$ cat config.mk
export PLATFORM = asap7
export DESIGN_NAME = window_mac_flat
export DESIGN_NICKNAME = d
export VERILOG_FILES = /design/src/rtl/window_mac_pkg.sv /design/src/rtl/window_mac_if.sv /design/src/rtl/window_mac_mac_lane.sv /design/src/rtl/window_mac.sv /design/src/flat_wrapper.sv
export SDC_FILE = /design/constraint.sdc
export NUM_CORES = 1
export LEC_CHECK = 0
export BUFFER_PORTS_ARGS = -buffer_cell BUFx2_ASAP7_75t_R
export CAP_MARGIN = 20
export CELL_PAD_IN_SITES_DETAIL_PLACEMENT = 1
export CELL_PAD_IN_SITES_GLOBAL_PLACEMENT = 2
export CORE_ASPECT_RATIO = 1.5
export CORE_MARGIN = 1
export CORE_UTILIZATION = 42
export CORNER = TC
export CTS_CLUSTER_DIAMETER = 25
export CTS_CLUSTER_SIZE = 16
export DETAILED_ROUTE_END_ITERATION = 12
export PLACE_DENSITY_LB_ADDON = 0.1
export SETUP_SLACK_MARGIN = 5.0
export SLEW_MARGIN = 20
export SYNTH_ARGS = -nofsm -noshare
export SYNTH_HDL_FRONTEND = slang
export SYNTH_HIERARCHICAL = 1
export SYNTH_MINIMUM_KEEP_SIZE = 0
export SYNTH_SLANG_ARGS = --single-unit
$ cat constraint.sdc
# times in ps, capacitances in fF
create_clock -name clk_i -period 981 [get_ports clk_i]
set_input_delay 49.05 -clock clk_i [delete_from_list [all_inputs] [get_ports clk_i]]
set_output_delay 49.05 -clock clk_i [all_outputs]
set_load 1 [all_outputs]
$ cat src/rtl/window_mac_pkg.sv
// Shared types and helpers for the windowed multiply-accumulate block.
package window_mac_pkg;

  // Internal width used for the saturating add; wide enough for any
  // accumulator up to 62 bits plus a shifted product without wrap.
  localparam int SAT_W = 64;

  typedef struct packed {
    logic signed [SAT_W-1:0] sum;
    logic                    ovf;
  } sat_res_t;

  // Left shift that aligns a product (2*frac_in fractional bits) to the
  // result format (frac_out fractional bits).
  function automatic int frac_shift(input int frac_out, input int frac_in);
    return frac_out - 2 * frac_in;
  endfunction

  // Add two values and clamp the result to a signed range of 'width' bits.
  // The inputs must already lie inside that range, so one extra bit of
  // headroom is all the add needs; the wide internal width provides it.
  function automatic sat_res_t sat_add(input logic signed [SAT_W-1:0] acc,
                                       input logic signed [SAT_W-1:0] addend,
                                       input int                      width);
    logic signed [SAT_W-1:0] s;
    logic signed [SAT_W-1:0] max_v;
    logic signed [SAT_W-1:0] min_v;
    sat_res_t                r;
    s     = acc + addend;
    max_v = $signed((64'd1 << (width - 1)) - 64'd1);
    min_v = ~max_v;
    r.sum = s;
    r.ovf = 1'b0;
    if (s > max_v) begin
      r.sum = max_v;
      r.ovf = 1'b1;
    end else if (s < min_v) begin
      r.sum = min_v;
      r.ovf = 1'b1;
    end
    return r;
  endfunction

endpackage

$ cat src/rtl/window_mac_if.sv
// Sample input and result output handshakes of window_mac.
interface window_mac_if #(
  parameter int channels_p  = 2,
  parameter int width_in_p  = 12,
  parameter int width_out_p = 32
);
  logic                              clear_i;
  logic [channels_p*width_in_p-1:0]  a_i;
  logic [channels_p*width_in_p-1:0]  b_i;
  logic                              valid_i;
  logic                              ready_o;
  logic [channels_p*width_out_p-1:0] data_o;
  logic [channels_p-1:0]             overflow_o;
  logic                              valid_o;
  logic                              ready_i;

  // Block side
  modport slave (
    input  clear_i, a_i, b_i, valid_i, ready_i,
    output ready_o, data_o, overflow_o, valid_o
  );

  // Producer/consumer side
  modport master (
    output clear_i, a_i, b_i, valid_i, ready_i,
    input  ready_o, data_o, overflow_o, valid_o
  );
endinterface

$ cat src/rtl/window_mac_mac_lane.sv
// One lane: product register, saturating accumulator, sticky overflow
// and the lane's slice of the result register.
module mac_lane
  import window_mac_pkg::*;
#(
  parameter int width_in_p  = 12,
  parameter int frac_in_p   = 11,
  parameter int width_out_p = 32,
  parameter int frac_out_p  = 22
) (
  input  logic                          clk_i,
  input  logic                          reset_n_i,
  input  logic                          clear_i,
  input  logic                          load_i,    // sample accepted into stage 1
  input  logic                          acc_en_i,  // stage 1 advances into accumulator
  input  logic                          last_i,    // advancing sample closes the window
  input  logic signed [width_in_p-1:0]  a_i,
  input  logic signed [width_in_p-1:0]  b_i,
  output logic signed [width_out_p-1:0] data_o,
  output logic                          overflow_o
);

  localparam int PW = 2 * width_in_p;
  localparam int SH = frac_shift(frac_out_p, frac_in_p);

  logic signed [PW-1:0]          prod_q, prod_d;
  logic signed [width_out_p-1:0] acc_q, acc_d;
  logic signed [width_out_p-1:0] res_q, res_d;
  logic                          ovf_q, ovf_d;
  logic                          res_ovf_q, res_ovf_d;
  logic signed [SAT_W-1:0]       addend;
  sat_res_t                      sat;

  // Stage 1: full-precision product of the accepted sample
  always_comb begin
    prod_d = prod_q;
    if (clear_i)     prod_d = '0;
    else if (load_i) prod_d = PW'(a_i) * PW'(b_i);
  end

  // Stage 2: align product to the result format and saturate into the sum
  always_comb begin
    addend = SAT_W'(prod_q) <<< SH;
    sat    = sat_add(SAT_W'(acc_q), addend, width_out_p);
  end

  // Accumulator and sticky flag; window end restarts both from zero
  always_comb begin
    acc_d = acc_q;
    ovf_d = ovf_q;
    if (clear_i) begin
      acc_d = '0;
      ovf_d = 1'b0;
    end else if (acc_en_i) begin
      if (last_i) begin
        acc_d = '0;
        ovf_d = 1'b0;
      end else begin
        acc_d = sat.sum[width_out_p-1:0];
        ovf_d = ovf_q | sat.ovf;
      end
    end
  end

  // Result slice captures the closing sum; untouched by clear
  always_comb begin
    res_d     = res_q;
    res_ovf_d = res_ovf_q;
    if (last_i) begin
      res_d     = sat.sum[width_out_p-1:0];
      res_ovf_d = ovf_q | sat.ovf;
    end
  end

  // Lane state registers
  always_ff @(posedge clk_i or negedge reset_n_i) begin
    if (!reset_n_i) begin
      prod_q    <= '0;
      acc_q     <= '0;
      ovf_q     <= 1'b0;
      res_q     <= '0;
      res_ovf_q <= 1'b0;
    end else begin
      prod_q    <= prod_d;
      acc_q     <= acc_d;
      ovf_q     <= ovf_d;
      res_q     <= res_d;
      res_ovf_q <= res_ovf_d;
    end
  end

  assign data_o     = res_q;
  assign overflow_o = res_ovf_q;

endmodule

$ cat src/rtl/window_mac.sv
// Multi-channel windowed multiply-accumulate: shared sample counter,
// stage-1 control, stall and result valid; per-lane datapath in mac_lane.
module window_mac
  import window_mac_pkg::*;
#(
  parameter int channels_p   = 2,
  parameter int width_in_p   = 12,
  parameter int frac_in_p    = 11,
  parameter int width_out_p  = 32,
  parameter int frac_out_p   = 22,
  parameter int window_len_p = 44100
) (
  input logic          clk_i,
  input logic          reset_n_i,
  window_mac_if.slave  bus
);

  localparam int            CW       = (window_len_p > 1) ? $clog2(window_len_p) : 1;
  localparam logic [CW-1:0] LAST_CNT = CW'(window_len_p - 1);

  logic [CW-1:0] cnt_q, cnt_d;
  logic          s1_valid_q, s1_valid_d;
  logic          s1_last_q, s1_last_d;
  logic          valid_q, valid_d;

  logic stall, ready, accept, acc_en, win_end;

  logic [channels_p-1:0][width_out_p-1:0] lane_data;
  logic [channels_p-1:0]                  lane_ovf;

  // A closing sample may not overwrite a result the consumer has not taken
  always_comb begin
    stall   = s1_valid_q & s1_last_q & valid_q & ~bus.ready_i;
    ready   = ~stall & ~bus.clear_i;
    accept  = bus.valid_i & ready;
    acc_en  = s1_valid_q & ~stall & ~bus.clear_i;
    win_end = acc_en & s1_last_q;
  end

  // Sample counter and stage-1 valid/last tracking
  always_comb begin
    cnt_d      = cnt_q;
    s1_valid_d = s1_valid_q;
    s1_last_d  = s1_last_q;
    if (bus.clear_i) begin
      cnt_d      = '0;
      s1_valid_d = 1'b0;
      s1_last_d  = 1'b0;
    end else if (accept) begin
      cnt_d      = (cnt_q == LAST_CNT) ? '0 : cnt_q + CW'(1);
      s1_valid_d = 1'b1;
      s1_last_d  = (cnt_q == LAST_CNT);
    end else if (!stall) begin
      s1_valid_d = 1'b0;
      s1_last_d  = 1'b0;
    end
  end

  // Result valid: a new load wins over a same-cycle drain
  always_comb begin
    valid_d = valid_q;
    if (win_end)                  valid_d = 1'b1;
    else if (valid_q & bus.ready_i) valid_d = 1'b0;
  end

  // Control registers
  always_ff @(posedge clk_i or negedge reset_n_i) begin
    if (!reset_n_i) begin
      cnt_q      <= '0;
      s1_valid_q <= 1'b0;
      s1_last_q  <= 1'b0;
      valid_q    <= 1'b0;
    end else begin
      cnt_q      <= cnt_d;
      s1_valid_q <= s1_valid_d;
      s1_last_q  <= s1_last_d;
      valid_q    <= valid_d;
    end
  end

  for (genvar k = 0; k < channels_p; k++) begin : g_lane
    mac_lane #(
      .width_in_p (width_in_p),
      .frac_in_p  (frac_in_p),
      .width_out_p(width_out_p),
      .frac_out_p (frac_out_p)
    ) u_lane (
      .clk_i     (clk_i),
      .reset_n_i (reset_n_i),
      .clear_i   (bus.clear_i),
      .load_i    (accept),
      .acc_en_i  (acc_en),
      .last_i    (win_end),
      .a_i       (bus.a_i[k*width_in_p +: width_in_p]),
      .b_i       (bus.b_i[k*width_in_p +: width_in_p]),
      .data_o    (lane_data[k]),
      .overflow_o(lane_ovf[k])
    );
  end

  assign bus.ready_o    = ready;
  assign bus.valid_o    = valid_q;
  assign bus.data_o     = lane_data;
  assign bus.overflow_o = lane_ovf;

endmodule

$ cat src/flat_wrapper.sv
// flat-port wrapper written by rule: the top's interface ports become plain ports
module window_mac_flat import window_mac_pkg::*;
#(
  parameter int channels_p   = 2,
  parameter int width_in_p   = 12,
  parameter int frac_in_p    = 11,
  parameter int width_out_p  = 32,
  parameter int frac_out_p   = 22,
  parameter int window_len_p = 44100
)
  (clk_i, reset_n_i, bus_clear_i, bus_a_i, bus_b_i, bus_valid_i, bus_ready_i, bus_ready_o, bus_data_o, bus_overflow_o, bus_valid_o);
  window_mac_if #(.channels_p(channels_p), .width_in_p(width_in_p), .width_out_p(width_out_p)) bus_i ();
  input logic clk_i;
  input logic reset_n_i;
  input wire logic [$bits(bus_i.clear_i)-1:0] bus_clear_i;
  input wire logic [$bits(bus_i.a_i)-1:0] bus_a_i;
  input wire logic [$bits(bus_i.b_i)-1:0] bus_b_i;
  input wire logic [$bits(bus_i.valid_i)-1:0] bus_valid_i;
  input wire logic [$bits(bus_i.ready_i)-1:0] bus_ready_i;
  output wire logic [$bits(bus_i.ready_o)-1:0] bus_ready_o;
  output wire logic [$bits(bus_i.data_o)-1:0] bus_data_o;
  output wire logic [$bits(bus_i.overflow_o)-1:0] bus_overflow_o;
  output wire logic [$bits(bus_i.valid_o)-1:0] bus_valid_o;
  assign bus_i.clear_i = bus_clear_i;
  assign bus_i.a_i = bus_a_i;
  assign bus_i.b_i = bus_b_i;
  assign bus_i.valid_i = bus_valid_i;
  assign bus_i.ready_i = bus_ready_i;
  assign bus_ready_o = bus_i.ready_o;
  assign bus_data_o = bus_i.data_o;
  assign bus_overflow_o = bus_i.overflow_o;
  assign bus_valid_o = bus_i.valid_o;
  window_mac #(.channels_p(channels_p), .width_in_p(width_in_p), .frac_in_p(frac_in_p), .width_out_p(width_out_p), .frac_out_p(frac_out_p), .window_len_p(window_len_p)) u_core (.clk_i(clk_i), .reset_n_i(reset_n_i), .bus(bus_i));
endmodule
==> out/results.txt, run 1 <==
status: completed
# IOs: 121
critical path fanouts, max: 9
clock share of power: 10.7%
DR vias/cell: 6.929
Final min period: 855.6 ps
multi-input combinational cell area: 228.7 µm²
post-route antenna net violation count: 0
Post-DP HPWL: 5.537 mm
# DRC: 0
Syn. warnings: 35
ys async rst share: 100.0%
Setup Skew: 10.45 ps
drt first pass iters: 4
port bufs: 120
Int Pwr: 1.257 mW
Yosys reg bits: 199
clock tree from TritonCTS: built
flop2flop setup slack: 125 ps
row cnt: 127
root buffer cell: BUFx8
endpoints failing setup: 0
Final Hold Viols: 0
register area share after synthesis: 22.52%
worst skew pair latency: 85 ps
first-pass GRT wire length: 11.28 mm
Post-Synthesis Cell Area: 334.9 µm²
layout cell share with drive strength beyond 1: 40.35%
worst endpoint data arrival time: 927 ps
worst slew pin tran: 241.4 ps
largest net degree at the start of global routing: 77
Overall Power: 2.245 mW
RSZ-0062 raised after global routing: false
Crit path required time: 1052 ps
Post-Syn Instances: 2615
area delta synth->final: 6.748%
Synth top area share: 22.52%
register area: 75.44 µm²
setup TNS: 0 ps
commonest non-fill, non-tap cell in the layout: INVx1
maxcap violations: 0
number of inserted diodes: 0
post-DR wirelength/cell: 2.231 µm
largest area contributor in the netlist: DFFASRHQNx1
Max Root-Sink Buffers: 2
Worst Setup SP: u_core/g_lane[1].u_lane/acc_q[0]
crit path launch type: flop
delay-heaviest family, CP: adder cells
Routability Congestion: 0.5508
Slew HR: 24.56%
DRT iter0 DRCs: 499
Num CTS Buffers: 17
Top FF cell, synth: DFFASRHQNx1
library cells used by synthesis: 49
Comb power frac: 79.0%
Crit path buffers/inverters: 2
Critical-path top delay cell: FAx1
VDD IR-drop max: 2.451 mV
post-cts resize count: 0
htree depth: 4
vias in the first global route: 21750
worst hold slack: 2.354 ps
commonest non-fill, non-tap cells in the layout: INVx1 (463), AND2x2 (319), FAx1 (248)
Synth Area per Inst: 0.1281 µm²
Power Density: 6280 nW/µm²
Overall Global Routing Usage: 9.355%
Core Region: 788.8 µm²
height of the die: 36.58 µm
Setup Crit Path Kind: reg -> reg
Core Util, Final: 45.32%
Lkg Pwr: 259.6 nW
CTS clk-pin slew, worst paths: 14 ps
nets: 3126
fin crit share: 87.22%
DR vias: 21430
most frequent CP cell: OA21x2
dominant cells by area after synthesis: DFFASRHQNx1 (23%), FAx1 (15%), AND2x2 (8.3%)
switching share of total power: 43.98%
Die X: 25.06 µm
reg-to-reg startpoint: u_core/g_lane[1].u_lane/acc_q[0]
Hold WC Path Type: in -> async
clock tree sinks: 199
critical path's largest stage delay: 161 ps
global route total overflow: 0
Initial Util: 42.46%
Slew Limit Fails: 0
worst-path cell chain: NOR2x1, FAx1, INVx1, FAx1, MAJx2, MAJx2, OA21x2, OA21x2, OA21x2, OA21x2, OA21x2, OR3x1, OR4x1, AO21x1, OAI21x1, FAx1, NAND2x1, NAND2x1, INVx1, OA211x2, OR4x1
Psw: 0.9874 mW
die area: 916.6 µm²
DRT Wirelength: 6.899 mm
sequential power share: 10.4%
max frequency: 1169 MHz
critical path capture point type: flop
# fillers: 5113
[synthesized netlist by cell type (all sizes together) (4+ instances only)]
cell type / count
AND2: 320
XOR2: 137
NOR2: 88
BUF: 136
AO21: 48
OA31: 6
OR5: 6
AO32: 7
FA: 248
OA22: 8
XNOR2: 156
OR4: 25
OAI22: 83
INV: 465
AND3: 38
OAI21: 20
AOI21: 36
OR2: 69
OA21: 148
NAND3: 4
DFFASRHQN: 199
AO221: 10
OR3: 29
AND4: 20
MAJ: 99
NOR3: 10
AO22: 4
NAND2: 148
OA211: 29
[cell families (layout without fill, tap and decap cells)]
| logic type | count (synthesis) | count (layout) | share of synthesized area (%) |
|---|---|---|---|
| other cells | 3 | 199 | 0.03918 |
| fa+ha+maj | 347 | 347 | 18.99 |
| xor+xnor | 293 | 293 | 14.06 |
| compound gates | 412 | 412 | 14.68 |
| buf+inv | 601 | 628 | 9.155 |
| flops | 199 | 199 | 22.52 |
| simple gates | 760 | 760 | 20.54 |
[per-layer routing]
layer,global-route usage (%),routed length (µm),vias up
M1,-,-,7873
M2,21.87,2748,12910
M3,20.74,3775,576
M4,1.272,299,65
M5,1.286,75,0
M6,0,0,0
M7,0,0,-
[path summary, 6_finish.rpt]
path | to | cells after the start
worst min-delay path | u_core/g_lane[0].u_lane/data_o[29] | 2
worst max-delay path | u_core/g_lane[1].u_lane/data_o[28] | 21
worst max register to register | u_core/g_lane[1].u_lane/data_o[28] | 21
min in group clk_i | u_core/bus.valid_o | 4
worst min register to register | u_core/g_lane[0].u_lane/acc_q[1] | 1
max in group asynchronous | u_core/g_lane[1].u_lane/acc_q[17] | 3
[per-stage QoR]
stage,cell area [µm²],cells,setup slack [ps]
CTS,357.5,3092,122.8
floorplan,343.5,2811,198.1
detailed placement,350.3,3058,103.3
global placement,350.3,3058,114.3
global route,357.5,3092,88.28
finish,357.5,3092,125.4
[sequential cells by signal, indices dropped and copies added, names as in the netlist]
register / flops
u_core/s1_valid_q: 1
u_core/g_lane.u_lane/data_o: 64
u_core/g_lane.u_lane/overflow_o: 2
u_core/g_lane.u_lane/ovf_q: 2
u_core/g_lane.u_lane/acc_q: 64
u_core/g_lane.u_lane/prod_q: 48
u_core/cnt_q: 16
u_core/bus.valid_o: 1
u_core/s1_last_q: 1
[cell type report]
type | instances | area share (%)
multi-input cells | 1812 | 63.97
flip-flops and latches | 199 | 21.10
inverters | 465 | 5.705
repair buffers | 131 | 2.736
tie cells | 199 | 2.435
well taps | 254 | 2.072
clock buffers | 23 | 1.774
clock inverters | 9 | 0.2121
[power groups by stage]
stage / combinational [mW] / sequential [mW] / clock (mW)
4_1_cts: 1.79 / 0.233 / 0.244
3_5_place_dp: 1.79 / 0.237 / 0
6_report: 1.77 / 0.233 / 0.239
2_1_floorplan: 1.66 / 0.224 / 0
3_3_place_gp: 1.77 / 0.236 / 0
5_1_grt: 1.87 / 0.236 / 0.250
[what timing repair did]
action                                 4_1_cts  5_1_grt
endpoints found under the hold margin       57        0
setup endpoints to repair                    0        0
setup buffers                                0        0
hold buffers                                 2        0
No activity file was read; power rests on OpenSTA's default activity.
==> inputs of run 2 (changes only) <==
Settings changed: CORE_UTILIZATION 42 to 46.
Clock period 981 ps to 1040 ps, I/O delays scaled along.
==> run 2 against run 1 <==
- the flow now finishes with violations (hold timing)
- clock power down 3%
- critical endpoint is now u_core/g_lane[1].u_lane/prod_q[23]
- critical path depth rose by 2
- first-iteration DRC count is 8.0% higher
- worst hold slack worse by 5.0 ps
- sequential power shrank 7%
- largest cell class unchanged
- combinational power fell by 6%
- total power fell by 5.7%
- final cell count fell by 0.42%
==> out/results.txt, run 2 (synthesis gave the netlist of run 1 again) <==
status: complete, but fails checks (was completed)
failing checks: hold timing
R2R depth: 21 (unchanged)
endpoints failing setup: 0 (unchanged)
Slew Limit Fails: 0 (unchanged)
Setup Crit Path Kind: in -> reg (was reg -> reg)
row cnt: 122 (was 127)
Slew HR: 29.67% (was 24.56%)
wire length on M3: 3.705 mm (was 3.775 mm)
commonest non-fill, non-tap cell in the layout: INVx1 (unchanged)
DR top layer: M5 (unchanged)
DR WL M4: 310 µm (was 299 µm)
Post-DP HPWL: 5.364 mm (was 5.537 mm)
port bufs: 120 (unchanged)
Max Root-Sink Buffers: 2 (unchanged)
DRT Wirelength: 6.741 mm (was 6.899 mm)
max frequency: 1193 MHz
VDD IR-drop max: 4.123 mV (was 2.451 mV)
Final min period: 838.5 ps
post-DR wirelength/cell: 2.189 µm (was 2.231 µm)
DR vias/cell: 6.946 (was 6.929)
worst skew pair latency: 84 ps (was 85 ps)
vias in the first global route: 21680 (was 21750)
Int Pwr: 1.190 mW (was 1.257 mW)
Final Hold Viols: 2 (was 0)
Hold WC Path Type: in -> async (unchanged)
Crit path buffers/inverters: 6 (was 2)
critical path depth: 23 (was 21)
WL M2: 2.645 mm (was 2.748 mm)
sequential power share: 10.2% (was 10.4%)
Routability Congestion: 0.5514 (was 0.5508)
RSZ-0062 raised after global routing: false (unchanged)
nets: 3123 (was 3126)
Cell Area, Placed: 349.8 µm² (was 350.3 µm²)
Num CTS Buffers: 17 (unchanged)
multi-input combinational cell area: 228.7 µm² (unchanged)
delay-heaviest family, CP: adder cells (unchanged)
setup bufs post-CTS: 0 (unchanged)
Power Density: 5924 nW/µm² (was 6280 nW/µm²)
maxcap violations: 0 (unchanged)
Crit path required time: 1109 ps (was 1052 ps)
CTS clk-pin slew, worst paths: 15 ps (was 14 ps)
Setup Skew: 10.21 ps (was 10.45 ps)
clock tree sinks: 199 (unchanged)
Lkg Pwr: 259.9 nW (was 259.6 nW)
register area: 75.44 µm² (unchanged)
# fillers: 4933 (was 5113)
Comb power frac: 78.8% (was 79.0%)
fin crit share: 80.62%
crit path launch type: input port (was flop)
clock share of power: 10.9% (was 10.7%)
# DRC: 0 (unchanged)
Overall Global Routing Usage: 9.959% (was 9.355%)
setup TNS: 0 ps (unchanged)
post-route antenna net violation count: 0 (unchanged)
critical path capture point type: flop (unchanged)
worst hold slack: -2.661 ps (was 2.354 ps)
clock tree from TritonCTS: built (unchanged)
Critical-path top delay cell: FAx1 (unchanged)
# IOs: 121 (unchanged)
Core Region: 724.0 µm² (was 788.8 µm²)
critical path's largest stage delay: 129 ps (was 161 ps)
switching share of total power: 43.77% (was 43.98%)
first-pass GRT wire length: 11.09 mm (was 11.28 mm)
post-route cell area: 357.3 µm² (was 357.5 µm²)
root buffer cell: BUFx8 (unchanged)
largest net degree at the start of global routing: 124 (was 77)
worst slew pin tran: 225.0 ps (was 241.4 ps)
worst endpoint data arrival time: 908 ps (was 927 ps)
die area: 842.2 µm² (was 916.6 µm²)
layout cell share with drive strength beyond 1: 40.28% (was 40.35%)
DR vias: 21390 (was 21430)
drt first pass iters: 4 (unchanged)
Psw: 0.9264 mW (was 0.9874 mW)
worst-path cell chain: BUFx2, INVx1, NOR2x1, FAx1, INVx1, FAx1, INVx1, FAx1, INVx1, FAx1, INVx1, FAx1, XNOR2x2, OR2x2, OA222x2, OA31x2, OA21x2, OA211x2, OA31x2, OA31x2, MAJx2, XNOR2x1, OA211x2 (was NOR2x1, FAx1, INVx1, FAx1, MAJx2, MAJx2, OA21x2, OA21x2, OA21x2, OA21x2, OA21x2, OR3x1, OR4x1, AO21x1, OAI21x1, FAx1, NAND2x1, NAND2x1, INVx1, OA211x2, OR4x1)
height of the die: 35.05 µm (was 36.58 µm)
area delta synth->final: 6.678% (was 6.748%)
htree depth: 4 (unchanged)
number of inserted diodes: 0 (unchanged)
global route total overflow: 0 (unchanged)
Initial Util: 46.26% (was 42.46%)
Die X: 24.03 µm (was 25.06 µm)
critical path fanouts, max: 12 (was 9)
commonest non-fill, non-tap cells in the layout: INVx1 (463), AND2x2 (319), FAx1 (248) (unchanged)
DRT iter0 DRCs: 539 (was 499)
-- run 2: worst reg2reg max path: stages (launching register included) --
cell         delay [ps]
DFFASRHQNx1          73
NOR2x1               22
FAx1                 21
INVx1                17
FAx1                 25
MAJx2                35
MAJx2                30
OA21x2               27
OA21x2               32
OA21x2               29
OA21x2               31
OA21x2               21
OR3x1                35
OR4x1                40
AO21x1               24
OAI21x1              12
FAx1                158
AND2x2               83
NOR2x1               32
AND3x1               32
OA21x2               21
OR3x1                15
-- run 2: final timing paths --
check	to	slack, ps	from
max	u_core/g_lane[1].u_lane/prod_q[23]	202	bus_b_i[23]
min	u_core/g_lane[0].u_lane/data_o[31]	-3	reset_n_i
max reg2reg	u_core/g_lane[1].u_lane/acc_q[26]	204	u_core/g_lane[1].u_lane/acc_q[0]
min reg2reg	u_core/g_lane[1].u_lane/prod_q[1]	57	u_core/g_lane[1].u_lane/prod_q[1]
max in group asynchronous	u_core/g_lane[1].u_lane/data_o[13]	875	reset_n_i
min in group clk_i	u_core/bus.valid_o	14	bus_ready_i
-- run 2: final cells by class --
cell class / instances / share of cell area, %
inverters: 465 / 5.709
multi-input cells: 1812 / 64.01
well taps: 244 / 1.991
clock inverters: 7 / 0.1877
clock buffers: 25 / 1.873
flip-flops and latches: 199 / 21.11
tie cells: 199 / 2.436
repair buffers: 128 / 2.681
-- run 2: repair_timing --
item	4_1_cts	5_1_grt
endpoints found under the hold margin	51	0
gates resized for setup	0	0
hold buffers	2	0
-- run 2: power by group through the flow --
| stage | clock network (mW) | logic (mW) | registers [mW] |
|---|---|---|---|
| CTS | 0.235 | 1.69 | 0.217 |
| detailed placement | 0 | 1.68 | 0.220 |
| global route | 0.242 | 1.76 | 0.219 |
| global placement | 0 | 1.66 | 0.219 |
| finish | 0.231 | 1.67 | 0.217 |
| floorplan | 0 | 1.56 | 0.211 |
-- run 2: per-stage QoR --
step	power [mW]	cells	util, %	setup WS (ps)
floorplan	1.776	2811	-	254.1
global placement	1.882	3045	48.31	132.1
global route	2.217	3079	49.35	167.2
detailed placement	1.905	3045	48.31	121.7
finish	2.117	3079	49.35	201.5
CTS	2.138	3079	49.35	197.6
-- run 2: routing by layer --
metal / track usage [%] / vias to the layer above
M7: 0 / -
M6: 0 / 0
M5: 1.493 / 0
M4: 1.265 / 62
M3: 22.28 / 661
M2: 23.00 / 12800
M1: - / 7859
==> inputs of run 3 (changes only) <==
Settings changed: ABC_AREA set to 1, CORE_UTILIZATION 46 to 37.
Clock period 1040 ps to 750 ps, I/O delays scaled along.
==> run 3 against run 2 <==
- the run now ends clean
- worst hold slack better by 9.1 ps
- combinational power is 36% higher
- first-iteration DRC count is 11% lower
- worst setup slack worse by 160 ps
- global-route usage is 1.1 points lower
- critical endpoint is now u_core/g_lane[0].u_lane/data_o[2]
- count of clock-buffer cells in the layout is 6 lower
- register-to-register slack worse by 160 ps
==> out/results.txt, run 3 <==
status: completed (was complete, but fails checks)
Post-Synthesis Cell Area: 333.7 µm² (was 334.9 µm²)
xor/xnor cell area share of the yosys netlist: 10.91% (was 14.06%)
endpoints failing setup: 0 (unchanged)
Routability Congestion: 0.5699 (was 0.5514)
CTS clk-pin slew, worst paths: 15 ps (about the same)
crit path launch type: flop (was input port)
flop2flop setup slack: 41 ps (was 204 ps)
Finished Layout Cells: 3387 (was 3079)
R2R Path End: u_core/g_lane[0].u_lane/data_o[2] (was u_core/g_lane[1].u_lane/acc_q[26])
commonest non-fill, non-tap cell in the layout: INVx1 (unchanged)
port bufs: 120 (unchanged)
Hold WC Path Type: in -> async (unchanged)
Syn. warnings: 35 (unchanged)
global route total overflow: 0 (unchanged)
nets: 3405 (was 3123)
Power Density: 7828 nW/µm² (was 5924 nW/µm²)
Inst Count DP: 3346 (was 3045)
fin crit share: 94.54%
commonest non-fill, non-tap cells in the layout: INVx1 (602), AND2x2 (381), NOR2x1 (273) (was INVx1 (463), AND2x2 (319), FAx1 (248))
top post-synthesis cells by count: INVx1 (602), AND2x2 (381), NOR2x1 (273) (was INVx1 (464), AND2x2 (319), FAx1 (248))
DRT iter0 DRCs: 482 (was 539)
R2R depth: 23 (was 21)
root buffer cell: BUFx8 (unchanged)
simple-gate share of the synthesized area: 23.14% (was 20.54%)
Synth Area per Inst: 0.1193 µm² (was 0.1281 µm²)
critical path capture point type: flop (unchanged)
largest family of logic cells by synthesized area: simple AND/OR/NAND/NOR gates (unchanged)
Final Hold Viols: 0 (was 2)
sequential power share: 9.7% (was 10.2%)
Lkg Pwr: 271.5 nW (was 259.9 nW)
Top FF cell, synth: DFFASRHQNx1 (unchanged)
vias in the first global route: 22610 (was 21680)
Slew HR: 26.34% (was 29.67%)
# DRC: 0 (unchanged)
critical path fanouts, max: 12 (unchanged)
library cells used by synthesis: 47 (was 49)
layout cell share with drive strength beyond 1: 29.39% (was 40.28%)
worst skew pair latency: 85 ps (was 84 ps)
switching share of total power: 47.83% (was 43.77%)
DR vias/cell: 6.546 (was 6.946)
clock tree sinks: 199 (unchanged)
worst endpoint data arrival time: 772 ps (was 908 ps)
setup TNS: 0 ps (unchanged)
Yosys reg bits: 199 (unchanged)
clock share of power: 11.0% (was 10.9%)
Slew Limit Fails: 0 (unchanged)
Adder-Cell Fraction of Synth Area: 15.25% (was 18.99%)
Overall Global Routing Usage: 8.828% (was 9.959%)
post-route antenna net violation count: 0 (unchanged)
reg-to-reg startpoint: u_core/g_lane[0].u_lane/acc_q[0] (was u_core/g_lane[1].u_lane/acc_q[0])
Psw: 1.368 mW (was 0.9264 mW)
Max Root-Sink Buffers: 2 (unchanged)
Post-DP HPWL: 6.090 mm (was 5.364 mm)
height of the die: 38.78 µm (was 35.05 µm)
register area share after synthesis: 22.60% (was 22.52%)
largest net degree at the start of global routing: 65 (was 124)
Setup Crit Path Kind: reg -> reg (was in -> reg)
number of inserted diodes: 0 (unchanged)
die area: 1029 µm² (was 842.2 µm²)
Comb power frac: 79.3% (was 78.8%)
max frequency: 1410 MHz
worst slew pin tran: 235.7 ps (was 225.0 ps)
Die X: 26.52 µm (was 24.03 µm)
largest area contributor in the netlist: DFFASRHQNx1 (unchanged)
Initial Util: 37.43% (was 46.26%)
clock tree from TritonCTS: built (unchanged)
row cnt: 135 (was 122)
Core Util, Final: 40.98% (was 49.35%)
maxcap violations: 0 (unchanged)
Post-Syn Instances: 2797 (was 2615)
most common cell in the synthesized netlist: INVx1 (unchanged)
dominant cells by area after synthesis: DFFASRHQNx1 (23%), FAx1 (15%), AND2x2 (10%) (was DFFASRHQNx1 (23%), FAx1 (15%), AND2x2 (8.3%))
ys async rst share: 100.0% (unchanged)
DRT Wirelength: 7.287 mm (was 6.741 mm)
post-DR wirelength/cell: 2.151 µm (was 2.189 µm)
Core Region: 891.6 µm² (was 724.0 µm²)
Int Pwr: 1.492 mW (was 1.190 mW)
Num CTS Buffers: 17 (unchanged)
RSZ-0062 raised after global routing: false (unchanged)
Final min period: 709.1 ps
htree depth: 4 (unchanged)
VDD IR-drop max: 3.358 mV (was 4.123 mV)
area delta synth->final: 9.485% (was 6.678%)
complex-gate fraction of the synthesized area: 17.79% (was 14.68%)
drt first pass iters: 3 (was 4)
DR vias: 22170 (was 21390)
Overall Power: 2.860 mW (was 2.117 mW)
post-cts resize count: 0 (unchanged)
Setup Skew: 10.29 ps (was 10.21 ps)
first-pass GRT wire length: 11.94 mm (was 11.09 mm)
# IOs: 121 (unchanged)
Synth top area share: 22.60% (was 22.52%)
worst hold slack: 6.398 ps (was -2.661 ps)
Crit path required time: 813 ps (was 1109 ps)
-- run 3: routing by layer --
metal  part of all wire [%]  vias to the layer above  wire, µm  GRT usage, %
M5                      1.3                        0        93         1.386
M7                        0                        -         0             0
M1                        -                     8391         -             -
M4                      3.7                       60       271         1.087
M2                       40                    13150      2936         20.47
M6                        0                        0         0             0
M3                       55                      570      3985         19.61
-- run 3: power groups by stage --
stage                     Combinational [mW]  Sequential, mW  Clock, mW
after CTS                               2.30           0.277      0.321
final                                   2.27           0.277      0.315
after floorplan                         2.06           0.276          0
after detailed placement                2.29           0.282          0
after global routing                    2.41           0.279      0.331
after global placement                  2.27           0.282          0
-- run 3: cell type report --
class	instances	area (µm²)
fill	5784	526.3
multi-input combinational	1890	223.9
sequential	199	75.44
inverter	611	26.91
timing repair buffer	186	15.27
tie	199	8.704
tap	270	7.873
clock buffer	19	5.686
clock inverter	13	1.589
-- run 3: worst max-delay path by stage --
| stage | to | slack (ps) | start |
|---|---|---|---|
| finish | u_core/g_lane[0].u_lane/data_o[2] | 41 | u_core/g_lane[0].u_lane/acc_q[0] |
| global route | u_core/g_lane[1].u_lane/acc_q[8] | 5 | u_core/g_lane[1].u_lane/acc_q[0] |
| CTS | u_core/g_lane[0].u_lane/acc_q[18] | 29 | u_core/g_lane[0].u_lane/acc_q[0] |
| detailed placement | u_core/g_lane[0].u_lane/prod_q[22] | -2 | bus_a_i[11] |
| global placement | u_core/g_lane[0].u_lane/prod_q[22] | 8 | bus_a_i[11] |
| floorplan | u_core/g_lane[0].u_lane/prod_q[22] | 36 | bus_a_i[11] |
-- run 3: metrics by stage --
stage                     area [µm²]  setup slack (ps)
after global routing           365.4             4.603
after CTS                      364.2             29.20
after floorplan                342.3             35.65
after global placement         356.7             8.315
after detailed placement       356.7            -2.002
final                          365.4             40.92
-- run 3: cell families (layout without fill, tap and decap cells) --
logic type                 after synthesis  after routing
adders and majority gates              250            250
other                                    3            199
DFF                                    199            199
AOI/OAI and AO/OA                      547            547
xor gates and xnor gates               226            226
buffers and inverters                  705            829
and+or+nand+nor                        867            867
-- run 3: what timing repair did --
| item | CTS | global route |
|---|---|---|
| setup buffers | 0 | 2 |
| hold endpoints to repair | 38 | 0 |
| setup endpoints to repair | 0 | 6 |
| hold buffers | 4 | 0 |
-- run 3: critical path: stages, from the launching register on --
cell and delay, ps:
DFFASRHQNx1 68, NOR2x1 26, FAx1 26, INVx1 18, FAx1 32, INVx1 27
AOI21x1 18, AOI21x1 16, AOI21x1 23, OAI21x1 23, AOI21x1 26, OAI21x1 21
AOI21x1 22, OAI21x1 24, AOI21x1 25, INVx2 12, AO221x1 36, FAx1 70
BUFx3 29, NOR2x1 14, INVx1 48, AO21x1 45, NOR2x1 13, AO21x1 19
